### config.mk
export PLATFORM = ihp-sg13g2
export DESIGN_NAME = div4bits_seq
export DESIGN_NICKNAME = d
export VERILOG_FILES = /design/src/rtl/div4bits_seq.sv
export SDC_FILE = /design/constraint.sdc
export NUM_CORES = 1
export LEC_CHECK = 0
export ABC_AREA = 1
export BUFFER_PORTS_ARGS = -buffer_cell sg13g2_buf_2
export CAP_MARGIN = 20
export CORE_UTILIZATION = 60
export CTS_CLUSTER_DIAMETER = 40
export DETAILED_ROUTE_END_ITERATION = 16
export HOLD_SLACK_MARGIN = 0.1
export PLACE_DENSITY = 0.86
export SLEW_MARGIN = 0
export SYNTH_ARGS = -nofsm -noshare
export SYNTH_HDL_FRONTEND = slang
export SYNTH_SLANG_ARGS = --single-unit
### constraint.sdc
create_clock -name clk -period 2.7 [get_ports clk]
set_clock_uncertainty 0.1 [all_clocks]
set_input_delay 0.135 -clock clk [delete_from_list [all_inputs] [get_ports clk]]
set_output_delay 0.135 -clock clk [all_outputs]
set_load 0.005 [all_outputs]
### src/rtl/div4bits_seq.sv
// Sequential restoring divider: unsigned quotient/remainder, one quotient bit per clock.
// Divide-by-zero completes in one cycle with quotient all ones and remainder = dividend.
//  state | meaning
//  IDLE  | waiting for start; results held
//  CALC  | one restoring step per clock, WIDTH steps
//  DZ    | divisor was zero; publish saturated result next edge
module div4bits_seq #(
    parameter int WIDTH = 4
) (
    input  logic             clk,
    input  logic             rst,
    input  logic             start,
    input  logic [WIDTH-1:0] dividend,
    input  logic [WIDTH-1:0] divisor,
    output logic             busy,
    output logic             done,
    output logic [WIDTH-1:0] quotient,
    output logic [WIDTH-1:0] remainder,
    output logic             div_zero
);

    localparam int CW = $clog2(WIDTH + 1);

    typedef enum logic [1:0] {IDLE, CALC, DZ} state_t;

    state_t           state, state_nx;
    logic [CW-1:0]    cnt;
    logic [WIDTH-1:0] r_reg;
    logic [WIDTH-1:0] q_reg;
    logic [WIDTH-1:0] d_reg;

    logic [WIDTH:0]   t;
    logic [1:0]       sub_hi;
    logic [WIDTH-1:0] sub_lo;
    logic             ge;
    logic [WIDTH-1:0] r_nx;
    logic [WIDTH-1:0] q_nx;
    logic             accept;
    logic             last;

    assign accept = start && (state == IDLE);
    assign last   = (state == CALC) && (cnt == '0);

    // R < D after every step, so the stored partial remainder fits in WIDTH bits and
    // a successful subtract leaves both upper bits of the (WIDTH+2)-bit result clear.
    always_comb begin
        t                = {r_reg, q_reg[WIDTH-1]};
        {sub_hi, sub_lo} = {1'b0, t} - {2'b00, d_reg};
        ge               = (sub_hi == 2'b00);
        r_nx             = ge ? sub_lo : t[WIDTH-1:0];
        q_nx             = {q_reg[WIDTH-2:0], ge};
    end

    always_ff @(posedge clk or posedge rst) begin
        if (rst) state <= IDLE;
        else     state <= state_nx;
    end

    always_comb begin
        state_nx = state;
        case (state)
            IDLE:    if (accept) state_nx = (divisor == '0) ? DZ : CALC;
            CALC:    if (last) state_nx = IDLE;
            DZ:      state_nx = IDLE;
            default: state_nx = IDLE;
        endcase
    end

    always_comb begin
        busy = (state != IDLE);
    end

    always_ff @(posedge clk or posedge rst) begin
        if (rst) begin
            cnt       <= '0;
            r_reg     <= '0;
            q_reg     <= '0;
            d_reg     <= '0;
            done      <= 1'b0;
            quotient  <= '0;
            remainder <= '0;
            div_zero  <= 1'b0;
        end else begin
            done <= 1'b0;
            case (state)
                IDLE: begin
                    if (accept) begin
                        cnt   <= CW'(WIDTH - 1);
                        r_reg <= '0;
                        q_reg <= dividend;
                        d_reg <= divisor;
                    end
                end
                CALC: begin
                    r_reg <= r_nx;
                    q_reg <= q_nx;
                    if (last) begin
                        done      <= 1'b1;
                        quotient  <= q_nx;
                        remainder <= r_nx;
                        div_zero  <= 1'b0;
                    end else begin
                        cnt <= cnt - CW'(1);
                    end
                end
                DZ: begin
                    done      <= 1'b1;
                    quotient  <= '1;
                    remainder <= q_reg;
                    div_zero  <= 1'b1;
                end
                default: ;
            endcase
        end
    end

endmodule
=== Word level (Yosys, flattened, before mapping) ===
Index checks and enable logic that the tools add are counted.

* Mux-type cells: 20
* $add $sub $neg: 2
* Reduce and logical (&&, ||, !) cells: 14
* Equal/unequal tests: 5

{| class="wikitable"
|+ Operators with widths
! kind !! number
|-
| 4-bit one-hot mux with 2 select lines || 4
|-
| 4-bit two-way mux || 5
|-
| 2-bit AND reduction || 4
|-
| 2-bit two-way mux || 3
|-
| 3-bit two-way mux || 2
|-
| 2-bit inequality test (second input constant) || 3
|-
| 3-bit one-hot mux with 2 select lines || 1
|-
| 2-bit nonzero test || 3
|-
| 5-bit by 4-bit subtractor with 6-bit output || 1
|-
| 2-bit zero test || 2
|-
| 4-bit zero test || 1
|-
| 1-bit one-hot mux with 2 select lines || 2
|-
| 2-bit one-hot mux with 2 select lines || 1
|-
| 3-bit zero test || 1
|-
| 3-bit AND reduction || 1
|-
| 3-bit by 1-bit subtractor with 3-bit output (second input constant) || 1
|-
| 2-bit by 1-bit equality test with 1-bit output (second input constant) || 1
|-
| 2-bit equality test (second input constant) || 1
|-
| 1-bit logical AND || 2
|-
| 1-bit two-way mux || 2
|}

* Register bits after elaboration: 27
* Output and inout port bits: 11
* Input bits: 11
* Word-level logic and storage cells: 50

=== Logic depth before layout (Yosys ltp) ===
Gate-level depths: netlist of the first run.

* Depth in word-level cells: 5
* Mapped depth: 13

=== Worst setup path before layout of the first run ===
OpenSTA, ideal clock, no wires.

* Path kind: reg-to-reg
* Start: register d_reg[0]
* End: register q_reg[0]
* Arrival: 0.931 ns
* Library setup time: 0.122 ns
* Data required time: 2.478 ns
* Slack: 1.547 ns
* Stages on the path, launching flop included: 11
* Period minus slack after synthesis: 1.153 ns
* Path through: dfrbpq_1 inv_1 nor2_2 o21ai_1 nand2_1 nand2_2 nand2_2 nand2_2 xnor2_1 a21o_1 o21ai_1

* Longest elaborated chain between the ends: 3

{| class="wikitable"
|+ RTL lines
! element !! line !! RTL
|-
| from (decl) || 30 || <nowiki>logic [WIDTH-1:0] d_reg;</nowiki>
|-
| from (signal assigned) || 91 || <nowiki>d_reg <= divisor;</nowiki>
|-
| 5-bit by 4-bit subtractor with 6-bit output || 48 || <nowiki>{sub_hi, sub_lo} = {1'b0, t} - {2'b00, d_reg};</nowiki>
|-
| 2-bit zero test || 49 || <nowiki>ge = (sub_hi == 2'b00);</nowiki>
|-
| 4-bit one-hot mux with 2 select lines || 85 || <nowiki>case (state)</nowiki>
|-
| to (signal assigned) || 90 || <nowiki>q_reg <= dividend;</nowiki>
|-
| to (signal assigned) || 96 || <nowiki>q_reg <= q_nx;</nowiki>
|-
| to (decl) || 29 || <nowiki>logic [WIDTH-1:0] q_reg;</nowiki>
|}

Every way passes these cells.
A chain may end at the register's enable or synchronous reset.

=== Worst setup path in the final report of the first run ===
* Start: register d_reg[0]
* End: register remainder[2]

* Longest elaborated chain between the ends: 5

{| class="wikitable"
|+ RTL lines
! element !! line !! RTL
|-
| 5-bit by 4-bit subtractor with 6-bit output * || 48 ||
|-
| 2-bit zero test || 49 ||
|-
| 4-bit two-way mux * || 50 || <nowiki>r_nx = ge ? sub_lo : t[WIDTH-1:0];</nowiki>
|-
| 4-bit two-way mux * || 97 || <nowiki>if (last) begin</nowiki>
|-
| 4-bit one-hot mux with 2 select lines * || 85 ||
|-
| to (signal assigned) || 100 || <nowiki>remainder <= r_nx;</nowiki>
|-
| to (signal assigned) || 109 || <nowiki>remainder <= q_reg;</nowiki>
|-
| to (decl) || 18 || <nowiki>output logic [WIDTH-1:0] remainder,</nowiki>
|}

Every way passes the cells marked *; elsewhere a longest branch is shown, timed or not. The select of a mux whose other input is x is not followed.

==> results of run 1 <==
## worst min path at each step
stage | startpoint | end | slack [ps]
after floorplan | divisor[0] | d_reg[0]$_DFFE_PP0P_ | 130
after global placement | cnt[2]$_DFFE_PP0P_ | cnt[2]$_DFFE_PP0P_ | 170
after detailed placement | cnt[2]$_DFFE_PP0P_ | cnt[2]$_DFFE_PP0P_ | 190
after CTS | dividend[0] | q_reg[0]$_DFFE_PP0P_ | 120
after global routing | dividend[3] | q_reg[3]$_DFFE_PP0P_ | 100
final | dividend[0] | q_reg[0]$_DFFE_PP0P_ | 130
## per-layer routing
metal   track usage, %  wire [um]
Metal5               0          2
Metal4               0        128
Metal3            9.21       1640
Metal2            17.3       2170
## kinds of logic after synthesis
kind of cell,count (synthesis)
and+or+nand+nor,61
AOI/OAI and AO/OA,31
DFF,27
buffers and inverters,22
xor gates and xnor gates,6
muxes,1
## Yosys cell counts, drive strengths merged
cell,count
nand2b,3
nor2,13
a22oi,6
nor3,1
nor4,1
dfrbpq,27
xnor2,6
mux2,1
nand3,12
a21oi,5
buf,1
inv,21
and2,2
nand2,28
o21ai,15
nor2b,1
a21o,5
## cell usage in the layout, fill, tap and decap left out
master | synthesis | layout
dfrbpq_1 | 27 | 27
buf_2 | 0 | 26
nand2_1 | 25 | 25
inv_1 | 20 | 21
o21ai_1 | 15 | 15
nand3_1 | 12 | 12
nor2_1 | 8 | 8
buf_1 | 0 | 7
xnor2_1 | 6 | 6
a22oi_1 | 6 | 6
dlygate4sd3_1 | 0 | 6
nor2_2 | 5 | 5
a21oi_1 | 5 | 5
a21o_1 | 5 | 5
nand2_2 | 3 | 3
nand2b_1 | 2 | 2
and2_1 | 2 | 2
inv_2 | 1 | 1
nand2b_2 | 1 | 1
nor3_1 | 1 | 1
nor4_1 | 1 | 1
mux2_1 | 1 | 1
nor2b_1 | 1 | 1
## cell type report
class                           instances  area share, %
Inverter                               21           4.21
Clock buffer                            5           1.64
Timing Repair Buffer                   34           12.3
Sequential cell                        27           47.9
Clock inverter                          1          0.197
Multi-Input combinational cell         99           33.7
## per-stage QoR
stage | hold WS [ps] | setup slack [ps]
floorplan | 134 | 1550
global placement | 174 | 1450
detailed placement | 185 | 1420
CTS | 120 | 1380
global route | 101 | 1240
finish | 126 | 1370
## what timing repair did
action                                 CTS  global route
gates resized for setup                  0             0
hold buffers                             6             0
setup endpoints to repair                0             0
endpoints found under the hold margin    8             0
## worst reg2reg max path, stage by stage, from the launching register on
cell and delay, ps:
dfrbpq_1 200, inv_1 60, nor2_2 50, o21ai_1 130, nand2_1 80, nand2_2 50
nand2_2 60, nand2_2 50, xnor2_1 200, nand2_1 130, nand3_1 80, nand2_1 50
## report_power, final
group	internal, mW	switching, mW	total, mW
clock network	0.0384	0.0754	0.114
logic	0.248	0.340	0.588
registers	0.788	0.0769	0.865
==> impl_metrics.csv, run 1 <==
group,metric,value,unit
critical_path,regToRegStartpoint,"d_reg[0]$_DFFE_PP0P_",
floorplan,start_util,63.2,%
global_route,grt_pass1_wl,6.57,mm
global_route,antenna_found_initial,0,
run,max-cap-violations,0,
logic_synthesis,synth_compound_area_share,13.0,%
clocking,clk_pin_slew,80,ps
cells_and_area,ff_latch_area,1320,um^2
critical_path,cp.required,2700,ps
detailed_routing,final_antenna_net_count,0,
critical_path,worstPathArrival,1330,ps
critical_path,critPathTopFamily,"simple AND/OR/NAND/NOR gates",
clocking,cts_max_level,2,
critical_path,critPathCaptureType,"register",
logic_synthesis,synthCells,148,
cells_and_area,final_area,2760,um^2
cells_and_area,area_growth,15.8,%
cells_and_area,final_util,73.1,%
global_route,first_global_vias,1126,
critical_path,cp_cell_sequence,"inv_1 -> nor2_2 -> o21ai_1 -> nand2_1 -> nand2_2 -> nand2_2 -> nand2_2 -> xnor2_1 -> nand2_1 -> nand3_1 -> nand2_1",
critical_path,critPathBufInv,1,
sta,setup_violations,0,
detailed_routing,firstDrtPassIters,4,
logic_synthesis,syn_area,2380,um^2
placement,place_area,2610,um^2
critical_path,crit_fanout,5,
pwr,totalPowerFinal,1.57,mW
logic_synthesis,avgSynthCellArea,16.1,um^2
cells_and_area,drive_gt1_share,19.3,%
clocking,cts-root-buf,"buf_2",
min_path,hold_depth,4,
detailed_routing,drc,0,
critical_path,reg2reg_slack,1370,ps
global_route,grt.total_usage,6.37,%
critical_path,start_kind,"register",
floorplan,die_h,98.0,um
min_path,hp-class,"primary input to register",
placement,io_buffer_count,21,
logic_synthesis,synth_simple_gate_area_share,21.6,%
logic_synthesis,yosys-mux-area-fraction,0.761,%
cells_and_area,nNetsFinal,199,
floorplan,ios,22,
global_route,gr-total-overflow,0,
critical_path,critPathSlowestCell,"dfrbpq_1",
pwr,p_leak,79.2,nW
critical_path,reg2reg_depth,11,
detailed_routing,via_per_inst,6.06,
clocking,numCtsBuffers,5,
floorplan,die_w,98.0,um
floorplan,num_rows,16,
sta,totalNegativeSetupSlack,0,ps
logic_synthesis,yosys_register_bits,27,
logic_synthesis,synthTopCellsByArea,"dfrbpq_1 55%, nand2_1 7.6%, o21ai_1 5.7%, inv_1 4.6%, nand3_1 4.6%",
cells_and_area,final_cells,187,
placement,place.gp.congestion,0.490,
sta,drv_fanout,0,
logic_synthesis,synth_comb_area_leader,"simple AND/OR/NAND/NOR gates",
clocking,cts_buffer_depth,2,
clocking,postCtsSetupBuffers,0,
global_route,grt_max_degree,9,
clocking,cts_tree,"built",
sta,maxSlewHeadroom,86.6,%
logic_synthesis,synth_xor_area_share,3.65,%
logic_synthesis,ys_seq_area_share,55.5,%
sta,drv_slew,0,
cells_and_area,final.fill_count,173,
sta,period_minus_slack,1330,ps
detailed_routing,routed-via-count,1134,
detailed_routing,detail_route.wl_per_cell,21.1,um
logic_synthesis,yosys.area.top_type,"dfrbpq_1",
cells_and_area,multi_input_area,931,um^2
critical_path,slowest_delay,200,ps
sta,max_freq,753,MHz
logic_synthesis,synth_cell_types,21,
placement,post-dp-hpwl,2.96,mm
logic_synthesis,syn_nets,159,
status,run_status,"completed",
critical_path,crit_type,"register to register",
sta,rsz0062_at_grt,"no",
sta,max_slew.worst_pin.slew,335,ps
floorplan,die_area,9610,um^2
floorplan,core-area,3770,um^2
detailed_routing,drt_iter0_markers,56,
cells_and_area,diodes,0,
logic_synthesis,yosysWarnings,1,
sta,fin_crit_sh,49.2,%
critical_path,endpoint,"remainder[2]$_DFFE_PP0P_",
floorplan,n_tap_cell,0,
clocking,clk_latency,200,ps
pwr,powerDensity,568,nW/um^2
pwr,vdd_drop_max,4.17,mV
critical_path,cp.depth,11,
logic_synthesis,synth_top_area_share,55.5,%
critical_path,regToRegEndpoint,"remainder[2]$_DFFE_PP0P_",
placement,placedCellCount,175,
critical_path,crit_path_start,"d_reg[0]$_DFFE_PP0P_",
sta,hold_viol,0,
detailed_routing,wirelength,3.95,mm
clocking,cts_num_sinks,27,
Power figures use the tool's default switching activity.
==> inputs of run 2 (changes only) <==
--- a/config.mk
+++ b/config.mk
@@ -5,14 +5,14 @@
 export SDC_FILE = /design/constraint.sdc
 export NUM_CORES = 1
 export LEC_CHECK = 0
-export ABC_AREA = 1
+export ABC_AREA = 0
 export BUFFER_PORTS_ARGS = -buffer_cell sg13g2_buf_2
 export CAP_MARGIN = 20
-export CORE_UTILIZATION = 60
+export CORE_UTILIZATION = 52
 export CTS_CLUSTER_DIAMETER = 40
 export DETAILED_ROUTE_END_ITERATION = 16
 export HOLD_SLACK_MARGIN = 0.1
-export PLACE_DENSITY = 0.86
+export PLACE_DENSITY = 0.77
 export SLEW_MARGIN = 0
 export SYNTH_ARGS = -nofsm -noshare
 export SYNTH_HDL_FRONTEND = slang
==> constraint.sdc (replaced) <==
create_clock -name clk -period 1.2 [get_ports clk]
set_clock_uncertainty 0.1 [all_clocks]
set_input_delay 0.06 -clock clk [delete_from_list [all_inputs] [get_ports clk]]
set_output_delay 0.06 -clock clk [all_outputs]
set_load 0.005 [all_outputs]
==> run 2 against run 1 <==
Compared with the run above:
- the run now ends with negative setup slack unresolved
- synthesized cell count grew 24%
- non-clock buffer count grew 45
- sequential power increased by 130%
- critical path type unchanged
- power grew to 2.7 times the previous value
- largest cell class is now multi-input gates
- register-to-register slack worse by 1600 ps
==> impl_metrics.csv, run 2 <==
group,metric,value,unit
logic_synthesis,synthTopCellsByArea,"dfrbpq_1 46%, o21ai_1 6.0%, nand2_1 5.6%, nand3_1 5.4%, nand4_1 4.5%",
logic_synthesis,syn_area,2870,um^2
pwr,vdd_drop_max,10.7,mV
floorplan,n_tap_cell,0,
placement,placedCellCount,242,
floorplan,core-area,5310,um^2
clocking,clk_latency,200,ps
critical_path,reg2reg_slack,-190,ps
sta,hold_viol,0,
critical_path,critPathCaptureType,"register",
global_route,grt.total_usage,7.09,%
detailed_routing,routed-via-count,1651,
logic_synthesis,synth_ff_type,"dfrbpq_1",
floorplan,start_util,54.1,%
critical_path,crit_fanout,5,
detailed_routing,drc,0,
sta,fin_crit_sh,116,%
floorplan,die_area,12000,um^2
placement,place_ws,-197,ps
critical_path,slowest_delay,200,ps
cells_and_area,nNetsFinal,273,
cells_and_area,final_cells,263,
clocking,clk_pin_slew,50,ps
pwr,totalPowerFinal,4.26,mW
logic_synthesis,synth_cell_types,30,
floorplan,ios,22,
critical_path,crit_type,"register to register",
detailed_routing,via_per_inst,6.28,
clocking,cts_tree,"built",
critical_path,cp.required,1170,ps
clocking,cts-root-buf,"buf_4",
cells_and_area,final_util,68.0,%
logic_synthesis,yosys.area.top_type,"dfrbpq_1",
detailed_routing,final_antenna_net_count,0,
cells_and_area,diodes,0,
logic_synthesis,yosys_register_bits,27,
placement,place.gp.congestion,0.488,
sta,setup_ws,-194,ps
cells_and_area,area_growth,25.8,%
logic_synthesis,ys_seq_area_share,46.1,%
critical_path,crit_top_cell,"o21ai_1",
logic_synthesis,synthCells,184,
logic_synthesis,synth_top_area_share,46.1,%
critical_path,regToRegEndpoint,"remainder[3]$_DFFE_PP0P_",
critical_path,start_kind,"register",
pwr,powerDensity,1180,nW/um^2
min_path,hp-class,"primary input to asynchronous set/reset pin",
clocking,numCtsBuffers,5,
sta,max_slew.worst_pin.slew,239,ps
logic_synthesis,syn_nets,195,
run,max-cap-violations,0,
sta,rsz0062_at_grt,"yes",
sta,max_freq,717,MHz
global_route,grt_max_degree,9,
logic_synthesis,yosysWarnings,1,
clocking,cts_max_level,2,
global_route,gr-total-overflow,0,
floorplan,num_rows,19,
pwr,p_leak,127,nW
logic_synthesis,avgSynthCellArea,15.6,um^2
detailed_routing,drt_iter0_markers,159,
cells_and_area,final_common_cell,"buf_1",
critical_path,worstPathArrival,1370,ps
detailed_routing,wirelength,5.94,mm
detailed_routing,firstDrtPassIters,4,
sta,setup_violations,10,
placement,place_area,3300,um^2
critical_path,critPathSlowestCell,"dfrbpq_2",
clocking,cts_buffer_depth,2,
global_route,antenna_found_initial,0,
critical_path,cp_cell_sequence,"nor2b_2 -> o21ai_1 -> nand4_1 -> buf_1 -> xnor2_1 -> mux2_1 -> o21ai_1",
cells_and_area,final_area,3610,um^2
placement,io_buffer_count,21,
sta,hold_ws,109,ps
cells_and_area,drive_gt1_share,19.8,%
placement,post-dp-hpwl,4.55,mm
floorplan,die_w,109,um
sta,drv_fanout,0,
sta,totalNegativeSetupSlack,-1460,ps
global_route,first_global_vias,1612,
sta,period_minus_slack,1390,ps
floorplan,die_h,109,um
global_route,grt_pass1_wl,9.69,mm
critical_path,reg2reg_depth,7,
sta,drv_slew,0,
logic_synthesis,ys_top_cells_by_count,"27 x dfrbpq_1, 22 x nand2_1, 19 x o21ai_1, 17 x nand3_1, 12 x nand4_1",
status,run_status,"complete, but fails checks",
critical_path,regToRegStartpoint,"d_reg[2]$_DFFE_PP0P_",
detailed_routing,detail_route.wl_per_cell,22.6,um
cells_and_area,layout_common_cells,"45 x buf_1, 24 x buf_2, 22 x nand2_1, 22 x dfrbpq_1, 19 x o21ai_1",
clocking,cts_num_sinks,27,
sta,maxSlewHeadroom,90.5,%
status,violations,"negative setup slack",
logic_synthesis,synth_most_common_cell,"dfrbpq_1",
-- run 2: cell types whose count changed after synthesis, sizes merged, moves of 4 or more --
cell   delta
nand4    +12
inv      -10
nor2b     +8
buf       +7
nand2     -6
nand3     +5
o21ai     +4
or4       +4
-- run 2: cell type report --
| cell class | count | area (um^2) |
|---|---|---|
| clock buffer | 7 | 87.1 |
| clock inverter | 1 | 5.44 |
| fill | 269 | 1700 |
| inverter | 11 | 63.5 |
| multi-input combinational | 138 | 1390 |
| sequential | 27 | 1330 |
| timing repair buffer | 79 | 738 |
-- run 2: how the worst max path moves through the flow --
| stage | to | slack [ps] | from |
|---|---|---|---|
| 2_1_floorplan | remainder[1]$_DFFE_PP0P_ | -90 | d_reg[0]$_DFFE_PP0P_ |
| 6_report | remainder[3]$_DFFE_PP0P_ | -190 | d_reg[2]$_DFFE_PP0P_ |
| 3_3_place_gp | remainder[3]$_DFFE_PP0P_ | -80 | d_reg[1]$_DFFE_PP0P_ |
| 5_1_grt | remainder[3]$_DFFE_PP0P_ | -310 | d_reg[0]$_DFFE_PP0P_ |
| 4_1_cts | remainder[1]$_DFFE_PP0P_ | -170 | d_reg[0]$_DFFE_PP0P_ |
| 3_5_place_dp | remainder[1]$_DFFE_PP0P_ | -200 | r_reg[0]$_DFFE_PP0P_ |
-- run 2: logic make-up after synthesis --
| kind of cell | synth area share, % |
|---|---|
| flip-flops | 46.1 |
| AND/OR/NAND/NOR | 28.5 |
| buffers and inverters | 6.25 |
| multiplexers | 2.59 |
| XOR/XNOR | 1.52 |
| AO/OA/AOI/OAI | 15.1 |
-- run 2: worst max-delay path, delay by kind of cell, from the launching register on --
family | cells | cell delay [ps]
and+or+nand+nor | 2 | 280
xor gates and xnor gates | 1 | 160
DFF | 1 | 200
buffers and inverters | 1 | 120
muxes | 1 | 200
AOI/OAI and AO/OA | 2 | 210
-- run 2: power breakdown --
part / internal, mW / switching [mW]
Sequential: 1.78 / 0.178
Clock: 0.175 / 0.186
Combinational: 0.925 / 1.02
Total: 2.88 / 1.38
-- run 2: per-layer routing --
layer   part of all wire [%]  GRT usage (%)  wire length (um)
Metal2                    50           18.9              2970
Metal3                    42           10.3              2500
Metal4                   7.8          0.363               462
Metal5                     0              0                 0
-- run 2: what timing repair did --
item | in CTS | in global routing
setup buffers | 2 | 3
hold buffers | 9 | 0
setup endpoints to repair | 10 | 11
pin swaps | 9 | 6
endpoints found under the hold margin | 12 | 0
resized for setup | 6 | 4
==> inputs of run 3 (changes only) <==
--- a/config.mk
+++ b/config.mk
@@ -13,6 +13,7 @@
 export DETAILED_ROUTE_END_ITERATION = 16
 export HOLD_SLACK_MARGIN = 0.1
 export PLACE_DENSITY = 0.77
+export SKIP_LAST_GASP = 1
 export SLEW_MARGIN = 0
 export SYNTH_ARGS = -nofsm -noshare
 export SYNTH_HDL_FRONTEND = slang
==> run 3 against run 2 <==
Compared with the run above:
- the flow still finishes with violations (negative setup slack)
- sequential share of layout area is the same
- routed wire length shrank 0.19%
- sequential cell count stayed put
- first-iteration DRC count increased by 0.63%
- count of clock-buffer cells in the layout did not move
- global-route usage is the same
- largest power group unchanged
- highest routed layer unchanged
==> impl_metrics.csv, run 3 (synthesis gave the netlist of run 2 again) <==
group,metric,value,unit
sta,fin_crit_sh,115,%
sta,period_minus_slack,1380,ps
placement,placedCellCount,242,
clocking,cts_tree,"built",
sta,rsz0062_at_grt,"yes",
pwr,vdd_drop_max,10.8,mV
critical_path,critPathCaptureType,"register",
placement,place_ws,-197,ps
status,run_status,"complete, but fails checks",
placement,place.gp.congestion,0.488,
pwr,totalPowerFinal,4.26,mW
placement,post-dp-hpwl,4.55,mm
detailed_routing,routed-via-count,1646,
status,violations,"negative setup slack",
sta,hold_viol,0,
clocking,clk_pin_slew,50,ps
cells_and_area,final_area,3610,um^2
critical_path,crit_type,"register to register",
pwr,powerDensity,1180,nW/um^2
floorplan,start_util,54.1,%
global_route,grt_max_degree,9,
detailed_routing,via_per_inst,6.26,
sta,drv_fanout,0,
floorplan,core-area,5310,um^2
cells_and_area,area_growth,25.8,%
cells_and_area,diodes,0,
global_route,first_global_vias,1613,
min_path,hp-class,"primary input to asynchronous set/reset pin",
critical_path,crit_fanout,8,
sta,drv_slew,0,
sta,setup_ws,-185,ps
clocking,cts_max_level,2,
cells_and_area,nNetsFinal,273,
clocking,clk_latency,200,ps
detailed_routing,wirelength,5.93,mm
detailed_routing,highest_layer,"Metal4",
critical_path,worstPathArrival,1360,ps
cells_and_area,drive_gt1_share,19.8,%
pwr,p_leak,127,nW
global_route,antenna_found_initial,0,
run,max-cap-violations,0,
floorplan,n_tap_cell,0,
detailed_routing,wl_metal3,2.49,mm
clocking,cts-root-buf,"buf_4",
detailed_routing,wl_metal2,2.89,mm
floorplan,num_rows,19,
cells_and_area,layout_common_cells,"45 x buf_1, 24 x buf_2, 22 x nand2_1, 22 x dfrbpq_1, 19 x o21ai_1",
detailed_routing,routed-wl-metal4,540,um
cells_and_area,final_cells,263,
sta,setup_violations,10,
detailed_routing,firstDrtPassIters,4,
sta,max_slew.worst_pin.slew,236,ps
global_route,grt.total_usage,7.09,%
clocking,cts_num_sinks,27,
detailed_routing,final_antenna_net_count,0,
critical_path,start_kind,"register",
sta,totalNegativeSetupSlack,-1400,ps
sta,max_freq,722,MHz
placement,place_area,3300,um^2
cells_and_area,final_common_cell,"buf_1",
global_route,grt_pass1_wl,9.69,mm
critical_path,cp.required,1170,ps
clocking,numCtsBuffers,5,
floorplan,ios,22,
critical_path,reg2reg_slack,-180,ps
floorplan,die_h,109,um
detailed_routing,drt_iter0_markers,160,
floorplan,die_w,109,um
global_route,gr-total-overflow,0,
floorplan,die_area,12000,um^2
clocking,cts_buffer_depth,2,
detailed_routing,drc,0,
placement,io_buffer_count,21,
detailed_routing,detail_route.wl_per_cell,22.5,um
sta,maxSlewHeadroom,90.6,%
[run 3: layout make-up]
type,count,area [um^2]
fillers,269,1700
multi-input cells,138,1390
flip-flops and latches,27,1330
repair buffers,79,738
clock buffers,7,87.1
inverters,11,63.5
clock inverters,1,5.44
[run 3: routing by layer]
metal | track usage [%] | vias up
Metal1 | - | 839
Metal2 | 18.9 | 710
Metal3 | 10.3 | 97
Metal4 | 0.363 | 0
Metal5 | 0 | -
[run 3: what timing repair did]
action	CTS	global route
pin swaps	9	6
resized for setup	6	4
hold buffers	9	0
setup buffers	2	3
setup endpoints to repair	10	11
hold endpoints to repair	12	0
[run 3: power breakdown]
part	switching (mW)	internal [mW]	total [mW]
logic	1.02	0.925	1.94
clock network	0.187	0.175	0.362
registers	0.177	1.78	1.95
total	1.38	2.88	4.26
[run 3: critical path: stages (launching register included)]
cell and delay, ps:
dfrbpq_2 190, nor2b_1 80, a221oi_1 150, nand4_1 190, o21ai_1 200, buf_4 170
a21o_2 80, nand4_1 90
[run 3: per-stage QoR]
stage	hold slack, ps	utilization [%]
6_report	109	68.0
4_1_cts	106	67.5
5_1_grt	114	68.0
3_3_place_gp	126	62.2
3_5_place_dp	132	62.2
2_1_floorplan	55.6	-
[run 3: final timing paths]
| kind | startpoint | endpoint | cells past startpoint |
|---|---|---|---|
| setup reg to reg | d_reg[1]$_DFFE_PP0P_ | remainder[0]$_DFFE_PP0P_ | 7 |
| setup / recovery | d_reg[1]$_DFFE_PP0P_ | remainder[0]$_DFFE_PP0P_ | 7 |
| min in group clk | div_zero$_DFFE_PP0P_ | div_zero$_DFFE_PP0P_ | 1 |
| hold / removal | rst | d_reg[2]$_DFFE_PP0P_ | 2 |
| hold reg to reg | div_zero$_DFFE_PP0P_ | div_zero$_DFFE_PP0P_ | 1 |
| max in group asynchronous | rst | quotient[3]$_DFFE_PP0P_ | 4 |
